[config.mk]
export PLATFORM = asap7
export DESIGN_NAME = stopwatch_ctrl
export DESIGN_NICKNAME = d
export VERILOG_FILES = /design/src/rtl/stopwatch_ctrl_pkg.sv /design/src/rtl/stopwatch_ctrl_digit.sv /design/src/rtl/stopwatch_ctrl.sv
export SDC_FILE = /design/constraint.sdc
export NUM_CORES = 1
export LEC_CHECK = 0
export BUFFER_PORTS_ARGS = -buffer_cell BUFx2_ASAP7_75t_R
export CAP_MARGIN = 0
export CORE_MARGIN = 1.5
export CORE_UTILIZATION = 50
export CORNER = WC
export DETAILED_ROUTE_END_ITERATION = 10
export PLACE_DENSITY = 0.76
export SYNTH_ARGS = -nofsm -noshare
export SYNTH_HDL_FRONTEND = slang
export SYNTH_SLANG_ARGS = --single-unit
[constraint.sdc]
# times in ps, capacitances in fF
create_clock -name clk -period 910 [get_ports clk]
set_input_delay 45.5 -clock clk [delete_from_list [all_inputs] [get_ports clk]]
set_output_delay 45.5 -clock clk [all_outputs]
set_load 1 [all_outputs]
[src/rtl/stopwatch_ctrl_pkg.sv]
// -----------------------------------------------------------------------------
// stopwatch_ctrl_pkg
// Shared definitions for the stopwatch controller:
//   - sw_state_t      : 2-bit FSM state encoding (IDLE, RUN, PAUSE, LAP)
//   - DIGIT_W         : width of one BCD display digit
//   - BCD_MAX_UNITS   : terminal count of a units digit (9)
//   - BCD_MAX_TENS    : terminal count of a tens digit (5)
//   - bcd_next()      : value a BCD digit takes when it is enabled
// -----------------------------------------------------------------------------
package stopwatch_ctrl_pkg;

    typedef enum logic [1:0] {
        ST_IDLE  = 2'd0,
        ST_RUN   = 2'd1,
        ST_PAUSE = 2'd2,
        ST_LAP   = 2'd3
    } sw_state_t;

    localparam int unsigned DIGIT_W = 4;

    localparam logic [DIGIT_W-1:0] BCD_MAX_UNITS = 4'd9;
    localparam logic [DIGIT_W-1:0] BCD_MAX_TENS  = 4'd5;

    // At or beyond terminal count the digit wraps to 0, so a corrupted
    // out-of-range value recovers on its next enable instead of counting on.
    function automatic logic [DIGIT_W-1:0] bcd_next(input logic [DIGIT_W-1:0] digit,
                                                     input logic [DIGIT_W-1:0] max);
        return (digit >= max) ? '0 : digit + 1'b1;
    endfunction

endpackage

[src/rtl/stopwatch_ctrl_digit.sv]
// -----------------------------------------------------------------------------
// bcd_digit_counter
// One BCD digit of the stopwatch cascade, counting 0..MAX.
// Ports:
//   clk    : system clock, rising edge
//   clear  : asynchronous active-high clear, forces digit to 0
//   en     : count enable (tick or carry from the lower digit)
//   digit  : current digit value
//   carry  : combinational, high when enabled at terminal count, so every
//            digit in the chain wraps on the same edge
// -----------------------------------------------------------------------------
module bcd_digit_counter
    import stopwatch_ctrl_pkg::*;
#(
    parameter logic [DIGIT_W-1:0] MAX = BCD_MAX_UNITS
) (
    input  logic               clk,
    input  logic               clear,
    input  logic               en,
    output logic [DIGIT_W-1:0] digit,
    output logic               carry
);

    assign carry = en && (digit >= MAX);

    always_ff @(posedge clk or posedge clear) begin
        if (clear) begin
            digit <= '0;
        end else if (en) begin
            digit <= bcd_next(digit, MAX);
        end
    end

endmodule

[src/rtl/stopwatch_ctrl.sv]
// -----------------------------------------------------------------------------
// stopwatch_ctrl
// MM:SS stopwatch with run/pause, lap freeze and zeroing.
// Ports:
//   clk            : system clock, rising edge
//   clear          : asynchronous active-high reset of the whole block
//   start_stop     : one-cycle pulse, toggles running/paused
//   lap_reset      : one-cycle pulse; lap freeze/unfreeze while running,
//                    zero the count while paused
//   sec_u, sec_t,
//   min_u, min_t   : BCD display digits (live count, or lap snapshot in LAP)
//   running        : high in RUN and LAP
//   lap_active     : high in LAP
//   rollover       : one-cycle pulse aligned with the 59:59 -> 00:00 wrap
// -----------------------------------------------------------------------------
module stopwatch_ctrl
    import stopwatch_ctrl_pkg::*;
#(
    parameter int unsigned CLK_PER_TICK = 50_000_000
) (
    input  logic       clk,
    input  logic       clear,
    input  logic       start_stop,
    input  logic       lap_reset,
    output logic [3:0] sec_u,
    output logic [3:0] sec_t,
    output logic [3:0] min_u,
    output logic [3:0] min_t,
    output logic       running,
    output logic       lap_active,
    output logic       rollover
);

    localparam int unsigned PRESC_W = (CLK_PER_TICK > 1) ? $clog2(CLK_PER_TICK) : 1;
    localparam logic [PRESC_W-1:0] PRESC_LAST = PRESC_W'(CLK_PER_TICK - 1);

    sw_state_t          state, state_next;
    logic               armed;
    logic               ss_eff;
    logic [PRESC_W-1:0] presc;
    logic               counting;
    logic               tick;
    logic               zero_q;
    logic               digit_clear;

    logic [DIGIT_W-1:0] live_su, live_st, live_mu, live_mt;
    logic [DIGIT_W-1:0] snap_su, snap_st, snap_mu, snap_mt;
    logic               carry_su, carry_st, carry_mu, carry_mt;

    // ---------------------------------------------------------------- FSM
    // NOTE: sequential state uses non-blocking assignments so every flop
    // samples pre-edge values regardless of process evaluation order.
    always_ff @(posedge clk or posedge clear) begin
        if (clear) begin
            state <= ST_IDLE;
            armed <= 1'b0;
        end else begin
            state <= state_next;
            armed <= 1'b1;
        end
    end

    // start_stop is masked on the first edge after clear releases, so a
    // pulse overlapping reset release cannot start the watch.
    assign ss_eff = start_stop && armed;

    // NOTE: the default assignment first keeps this combinational process
    // from inferring a latch on paths that do not assign state_next.
    always_comb begin
        state_next = state;
        unique case (state)
            ST_IDLE:  if (ss_eff) state_next = ST_RUN;
            ST_RUN:   if (ss_eff) state_next = ST_PAUSE;
                      else if (lap_reset) state_next = ST_LAP;
            ST_PAUSE: if (ss_eff) state_next = ST_RUN;
                      else if (lap_reset) state_next = ST_IDLE;
            ST_LAP:   if (ss_eff) state_next = ST_PAUSE;
                      else if (lap_reset) state_next = ST_RUN;
            default:  state_next = ST_IDLE;
        endcase
    end

    always_comb begin
        running    = 1'b0;
        lap_active = 1'b0;
        sec_u      = live_su;
        sec_t      = live_st;
        min_u      = live_mu;
        min_t      = live_mt;
        unique case (state)
            ST_RUN:  running = 1'b1;
            ST_LAP: begin
                running    = 1'b1;
                lap_active = 1'b1;
                sec_u      = snap_su;
                sec_t      = snap_st;
                min_u      = snap_mu;
                min_t      = snap_mt;
            end
            default: ;
        endcase
    end

    // ---------------------------------------------------------- prescaler
    assign counting = (state == ST_RUN) || (state == ST_LAP);
    assign tick     = counting && (presc == PRESC_LAST);

    always_ff @(posedge clk or posedge clear) begin
        if (clear) begin
            presc <= '0;
        end else if (state == ST_IDLE) begin
            presc <= '0;
        end else if (counting) begin
            presc <= tick ? '0 : presc + 1'b1;
        end
    end

    // -------------------------------------------------------- digit chain
    // Zeroing from PAUSE reuses the digits' clear input. The request is
    // registered so the clear stays glitch-free; the digits drop to 0 right
    // after the PAUSE->IDLE edge and stay there, since nothing enables them
    // in IDLE.
    always_ff @(posedge clk or posedge clear) begin
        if (clear) begin
            zero_q <= 1'b0;
        end else begin
            zero_q <= (state == ST_PAUSE) && (state_next == ST_IDLE);
        end
    end

    assign digit_clear = clear || zero_q;

    bcd_digit_counter #(.MAX(BCD_MAX_UNITS)) u_sec_u (
        .clk(clk), .clear(digit_clear), .en(tick),     .digit(live_su), .carry(carry_su)
    );
    bcd_digit_counter #(.MAX(BCD_MAX_TENS)) u_sec_t (
        .clk(clk), .clear(digit_clear), .en(carry_su), .digit(live_st), .carry(carry_st)
    );
    bcd_digit_counter #(.MAX(BCD_MAX_UNITS)) u_min_u (
        .clk(clk), .clear(digit_clear), .en(carry_st), .digit(live_mu), .carry(carry_mu)
    );
    bcd_digit_counter #(.MAX(BCD_MAX_TENS)) u_min_t (
        .clk(clk), .clear(digit_clear), .en(carry_mu), .digit(live_mt), .carry(carry_mt)
    );

    // Registered so the pulse lines up with the 00:00 value.
    always_ff @(posedge clk or posedge clear) begin
        if (clear) begin
            rollover <= 1'b0;
        end else begin
            rollover <= carry_mt;
        end
    end

    // ----------------------------------------------------- lap snapshot
    // Loaded with the post-edge live value so a tick landing on the
    // RUN->LAP edge is included in the frozen display.
    always_ff @(posedge clk or posedge clear) begin
        if (clear) begin
            snap_su <= '0;
            snap_st <= '0;
            snap_mu <= '0;
            snap_mt <= '0;
        end else if ((state == ST_RUN) && (state_next == ST_LAP)) begin
            snap_su <= tick     ? bcd_next(live_su, BCD_MAX_UNITS) : live_su;
            snap_st <= carry_su ? bcd_next(live_st, BCD_MAX_TENS)  : live_st;
            snap_mu <= carry_st ? bcd_next(live_mu, BCD_MAX_UNITS) : live_mu;
            snap_mt <= carry_mu ? bcd_next(live_mt, BCD_MAX_TENS)  : live_mt;
        end
    end

endmodule

==> results of run 1 <==
[synth_stat cells (all sizes together), types with 2 or more instances]
cell / instances
DFFASRHQN: 63
NAND2: 36
INV: 35
AO21: 26
BUF: 26
OA21: 25
AND3: 20
NOR2: 18
AND2: 15
OR3: 15
AOI21: 14
OR4: 13
AND4: 12
OAI21: 12
OR2: 6
XNOR2: 5
AND5: 4
OAI22: 4
XOR2: 4
AO32: 3
OA31: 3
AO22: 2
NAND3: 2
OA211: 2
OR5: 2
[cells in the final DEF (no fill, tap or decap), types with 12 or more instances in the layout]
cell | Yosys | layout
AOI21x1 | 14 | 14
OR3x1 | 14 | 14
OR4x1 | 13 | 13
AO21x1 | 25 | 25
INVx1 | 35 | 34
BUFx2 | 20 | 43
DFFASRHQNx1 | 63 | 63
NAND2x1 | 36 | 36
TIEHIx1 | 1 | 64
AND4x1 | 12 | 12
AND2x2 | 15 | 15
OA21x2 | 25 | 25
AND3x1 | 20 | 20
OAI21x1 | 12 | 12
NOR2x1 | 18 | 18
[worst reg2reg max path: stages, from the launching register on]
cell and delay, ps:
DFFASRHQNx1 132, OR5x1 105, NOR3x1 44, AND4x1 159
INVx1 72, AND2x2 60, OA211x2 59
[worst min-delay path by stage]
stage               startpoint         end  slack, ps  cells past startpoint
detailed placement       clear  snap_su[2]         77                      2
CTS                 start_stop    state[1]          3                      4
floorplan            lap_reset      zero_q         46                      1
global route        start_stop    state[1]        0.6                      4
finish              start_stop    state[1]          6                      4
global placement         clear  snap_su[2]         78                      2
[final cells by class]
type	instances	area [µm²]	share of cell area
well taps	74	2.16	0.0365
inverters	35	1.55	0.0261
flip-flops and latches	63	23.9	0.404
repair buffers	31	2.26	0.0382
multi-input cells	245	24.9	0.421
clock buffers	15	1.49	0.0251
tie cells	64	2.80	0.0473
clock inverters	1	0.0875	0.00148
[state kept, by name, indices dropped and copies added (netlist names), 2 cells and up]
name and flops:
u_min_u.digit 4, u_sec_t.digit 4, snap_su 4, snap_mu 4, snap_st 4, snap_mt 4, state 2, u_sec_u.digit 4
u_min_t.digit 4, presc 26
[kinds of logic after synthesis]
| family | count (synthesis) |
|---|---|
| simple gates | 144 |
| compound gates | 92 |
| flops | 63 |
| buf+inv | 61 |
| xor+xnor | 9 |
| other cells | 1 |
[stage by stage]
| stage | cell area [µm²] | total power [µW] | hold slack, ps | util |
|---|---|---|---|---|
| after floorplan | 55.2 | 130 | 46.1 | - |
| after global placement | 57.2 | 144 | 77.7 | 0.561 |
| after detailed placement | 57.2 | 146 | 77.5 | 0.561 |
| after CTS | 59.2 | 190 | 2.72 | 0.580 |
| after global routing | 59.2 | 196 | 0.584 | 0.580 |
| final | 59.2 | 188 | 5.56 | 0.580 |
[power groups by stage]
stage / combinational [µW] / sequential (µW) / clock (µW)
floorplan: 64.1 / 66.2 / 0
global placement: 77.7 / 66.7 / 0
detailed placement: 78.5 / 67.1 / 0
CTS: 79.2 / 65.7 / 44.7
global route: 83.3 / 66.4 / 46.8
finish: 78.3 / 65.6 / 44.1
[per-layer routing]
metal / global-route usage / up-vias / wire [µm]
M3: 0.134 / 180 / 483
M7: 0 / - / 0
M5: 0.0174 / 0 / 16
M6: 0 / 0 / 0
M2: 0.143 / 1990 / 344
M4: 0.0174 / 24 / 73
M1: - / 1359 / -
==> results.ini, run 1 <==
[run_status]
status=completed

[logic_synthesis]
synth.avg_cell_area_um2=0.142
netlist_area_um2=52.4
async_flop_share=1.00
synthCells=370
synth-xor-area-share=0.0278
yosysSeqAreaShare=0.456
ys_warn_count=1
synthFlopType=DFFASRHQNx1
synth.top_cell.area_share=0.456
post-synth-top-area-cell=DFFASRHQNx1
synth_comb_area_leader=simple AND/OR/NAND/NOR gates
ys_ff_latch=63
synthTopCellsByArea=DFFASRHQNx1 (46%), NAND2x1 (6.0%), OA21x2 (4.9%)
ys_types=33
synth-simple-area-share=0.255
synth_fa_ha_area_frac=0
synth_compound_area_frac=0.193

[critical_path]
endpoint=sec_u[2]
critical-path-slowest-cell=DFFASRHQNx1
path_depth=7
critPathCaptureType=output port
start_kind=flip-flop
crit_required_ps=865
crit_chain=BUFx2, OR2x2, INVx1, BUFx2, AND2x2, AOI21x1, BUFx2
worstRegToRegCells=6
cp.arrival_ps=638
path_delay_family=buffers and inverters
r2r-start=presc[0]
cp_max_fo=20
rr_endpoint=presc[15]
cp-startpoint=state[0]
crit_type=flip-flop to output port
critical_path_buf_inv_count=4
r2r_setup_slack_ps=277
cp_common_cell=BUFx2
cpPeakStageDelay_ps=101

[cells_and_area]
drive_above_1_share=0.240
final_nets=453
antenna_cells=0
nFillCells=573
syn2layout_area_growth_pct=12.8
stdcell_count=528

[timing]
setup_ws_ps=227
finalSetupViolations=0
hold_violations=0
fin_crit_sh=0.751
finalSetupTns_ps=0
clock.fmax_ghz=1.46
skew_ps=9.93
tightest_slew_ps=254
relSlewSlack=0.207
period_minus_slack_ps=683
grt_setup_unrepaired=false
drv_slew=0

[place]
dp_hpwl_um=655
place_ws_ps=280
placedCellCount=507
gp_congestion=0.530
io_buffers=22

[floorplan]
coreArea_um2=102
die_area_um2=175
start_util=0.514
die_h_um=13.2
ioPinCount=23
die_width_um=13.2
num_rows=37

[power_and_ir_drop]
power_density_nw_per_um2=3180
ir_drop_uv=1440
internal_power_uw=116
p_sw_frac=0.380
p_leak_uw=0.595
combPwrFrac=0.416
p_clk_frac=0.235
p_sw_uw=71.6
seqPwrFrac=0.349

[clock_network]
cts.clk_slew.worst_paths_ps=48
h-tree-depth=3
cts_resized=0
root_buffer=BUFx2
cts_num_sinks=63
cts.path.max_buffers=2
cts_tree=done
clock_latency_ps=95
hold_buffers=5
numCtsBuffers=9
cts_setup_buffers=0

[global_routing]
grt_pass1_wl_um=1520
grt_util_all_layers=0.0641
grt_max_degree=34
grt_pass1_vias=3226
grt_overflow=0

[drt]
drcViolationCount=0
drtIter0Drc=69
routedWlPerCell_um=1.74
wl_um=918
vias=3553
dr.pass1.iters=2
ant_nets=0
via_per_inst=6.73

[worst_hold_path]
hp-class=input pin to flip-flop

[job]
maxCapViolations=0

Power figures use the tool's default switching activity.
==> run 2: changes to the inputs <==
==> constraint.sdc (replaced) <==
# times in ps, capacitances in fF
create_clock -name clk -period 655 [get_ports clk]
set_input_delay 32.75 -clock clk [delete_from_list [all_inputs] [get_ports clk]]
set_output_delay 32.75 -clock clk [all_outputs]
set_load 1 [all_outputs]
==> run 2 against run 1 <==
  * Count of clock-buffer cells in the layout unchanged
  * Power increased by 42%
  * First-iteration DRC count decreased by 4.3%
  * Die area unchanged
  * Worst hold slack improved by 4.2 ps
  * Non-clock buffer count increased by 4
  * Via count increased by 0.76%
  * Critical path depth decreased by 1
==> results.ini, run 2 (synthesized netlist as in run 1, its figures left out) <==
[place]
io_buffers=22  ; unchanged
dp_hpwl_um=646  ; was 655 µm
gp_congestion=0.530  ; unchanged

[worst_hold_path]
hp-class=input pin to asynchronous set/reset pin  ; was input pin to flip-flop

[global_routing]
grt_pass1_vias=3282  ; was 3226
grt_overflow=0  ; unchanged
grt_util_all_layers=0.0641  ; about the same
grt_max_degree=32  ; was 34
grt_pass1_wl_um=1520  ; about the same

[critical_path]
r2r_setup_slack_ps=53  ; was 277 ps
crit_type=flip-flop to flip-flop  ; was flip-flop to output port
cp-startpoint=presc[3]  ; was state[0]
endpoint=presc[19]  ; was sec_u[2]
critPathCaptureType=flip-flop  ; was output port
worstRegToRegCells=6  ; unchanged
rr_endpoint=presc[19]  ; was presc[15]
start_kind=flip-flop  ; unchanged
r2r-start=presc[3]  ; was presc[0]
cp_max_fo=9  ; was 20
crit_required_ps=718  ; was 865 ps
cp.arrival_ps=665  ; was 638 ps

[power_and_ir_drop]
power_density_nw_per_um2=4460  ; was 3180 nW/µm²
p_leak_uw=0.605  ; was 0.595 µW
ir_drop_uv=1890  ; was 1440 µV

[cells_and_area]
final_cell_mix=TIEHIx1 (64), DFFASRHQNx1 (63), BUFx2 (44), NAND2x1 (36), INVx1 (34)  ; was TIEHIx1 (64), DFFASRHQNx1 (63), BUFx2 (43), NAND2x1 (36), INVx1 (34)
layout_commonest_cell=TIEHIx1  ; unchanged
nFillCells=567  ; was 573
largest_reg_flops=26  ; unchanged
final_nets=457  ; was 453
antenna_cells=0  ; unchanged
drive_above_1_share=0.247  ; was 0.240
regMostFlops=presc  ; unchanged
syn2layout_area_growth_pct=13.7  ; was 12.8%

[drt]
drcViolationCount=0  ; unchanged
ant_nets=0  ; unchanged
wl_m4_um=65  ; was 73 µm
routedWlPerCell_um=1.71  ; was 1.74 µm
via_per_inst=6.73  ; about the same
wl_um=909  ; was 918 µm
dr.pass1.iters=3  ; was 2
vias=3580  ; was 3553
m3_length_um=466  ; was 483 µm
drtIter0Drc=66  ; was 69
route.layer.m2.wl_um=358  ; was 344 µm

[clock_network]
cts.path.max_buffers=2  ; unchanged
numCtsBuffers=9  ; unchanged
h-tree-depth=3  ; unchanged
root_buffer=BUFx2  ; unchanged
clock_latency_ps=93  ; was 95 ps
cts_tree=done  ; unchanged
cts.clk_slew.worst_paths_ps=47  ; was 48 ps
hold_buffers=5  ; unchanged
cts_num_sinks=63  ; unchanged
cts_resized=0  ; unchanged
cts_setup_buffers=0  ; unchanged

[floorplan]
die_width_um=13.2  ; unchanged
num_rows=37  ; unchanged
ioPinCount=23  ; unchanged
die_area_um2=175  ; unchanged
start_util=0.514  ; unchanged
coreArea_um2=102  ; unchanged
die_h_um=13.2  ; unchanged

[timing]
tightest_slew_ps=209  ; was 254 ps
clock.fmax_ghz=1.66
fin_crit_sh=0.919
hold_violations=0  ; unchanged
skew_ps=8.89  ; was 9.93 ps
finalSetupViolations=0  ; unchanged
drv_slew=0  ; unchanged
finalSetupTns_ps=0  ; unchanged
period_minus_slack_ps=602
hold_slack_ps=9.80  ; was 5.56 ps
relSlewSlack=0.348  ; was 0.207
grt_setup_unrepaired=false  ; unchanged

[run_status]
status=completed  ; unchanged

[job]
maxCapViolations=0  ; unchanged

-- run 2: metrics by stage --
stage	util	power, µW	cell area (µm²)	worst slack (ps)	cells
2_1_floorplan	-	181	55.2	80.5	433
5_1_grt	0.585	278	59.6	26.7	532
3_3_place_gp	0.564	203	57.5	71.6	511
4_1_cts	0.585	269	59.6	50.4	532
3_5_place_dp	0.564	204	57.5	65.3	511
6_report	0.585	266	59.6	53.2	532
-- run 2: how the worst min path moves through the flow --
stage               startpoint    endpoint  slack [ps]  depth (start not counted)
finish                   clear  snap_su[1]          10                          3
global route             clear  snap_su[2]           9                          3
CTS                      clear  snap_su[1]           9                          3
detailed placement   lap_reset      zero_q          68                          2
global placement     lap_reset      zero_q          67                          2
floorplan            lap_reset      zero_q          33                          1
-- run 2: per-layer routing --
| metal | track usage | part of all wire | up-vias |
|---|---|---|---|
| M4 | 0.0145 | 0.072 | 23 |
| M5 | 0.0192 | 0.021 | 0 |
| M7 | 0 | 0 | - |
| M3 | 0.132 | 0.51 | 172 |
| M1 | - | - | 1367 |
| M2 | 0.146 | 0.39 | 2018 |
| M6 | 0 | 0 | 0 |
-- run 2: power breakdown --
group / switching, µW / total (µW) / internal, µW
clock network: 30.6 / 65.0 / 34.4
registers: 10.8 / 89.7 / 78.8
logic: 57.2 / 111 / 53.8
-- run 2: area by class of cell --
class | count | area (µm²) | share of cell area
clock inverter | 1 | 0.0729 | 0.00122
tap | 74 | 2.16 | 0.0362
timing repair buffer | 35 | 2.57 | 0.0430
tie | 64 | 2.80 | 0.0470
multi-input combinational | 245 | 24.9 | 0.418
clock buffer | 15 | 1.66 | 0.0279
inverter | 35 | 1.55 | 0.0259
sequential | 63 | 23.9 | 0.401
-- run 2: critical path: stages, from the launching register on --
cell,delay (ps)
DFFASRHQNx1,123
OR5x1,110
OR4x1,103
OR4x1,81
OR4x1,73
XOR2x2,56
AND2x2,28
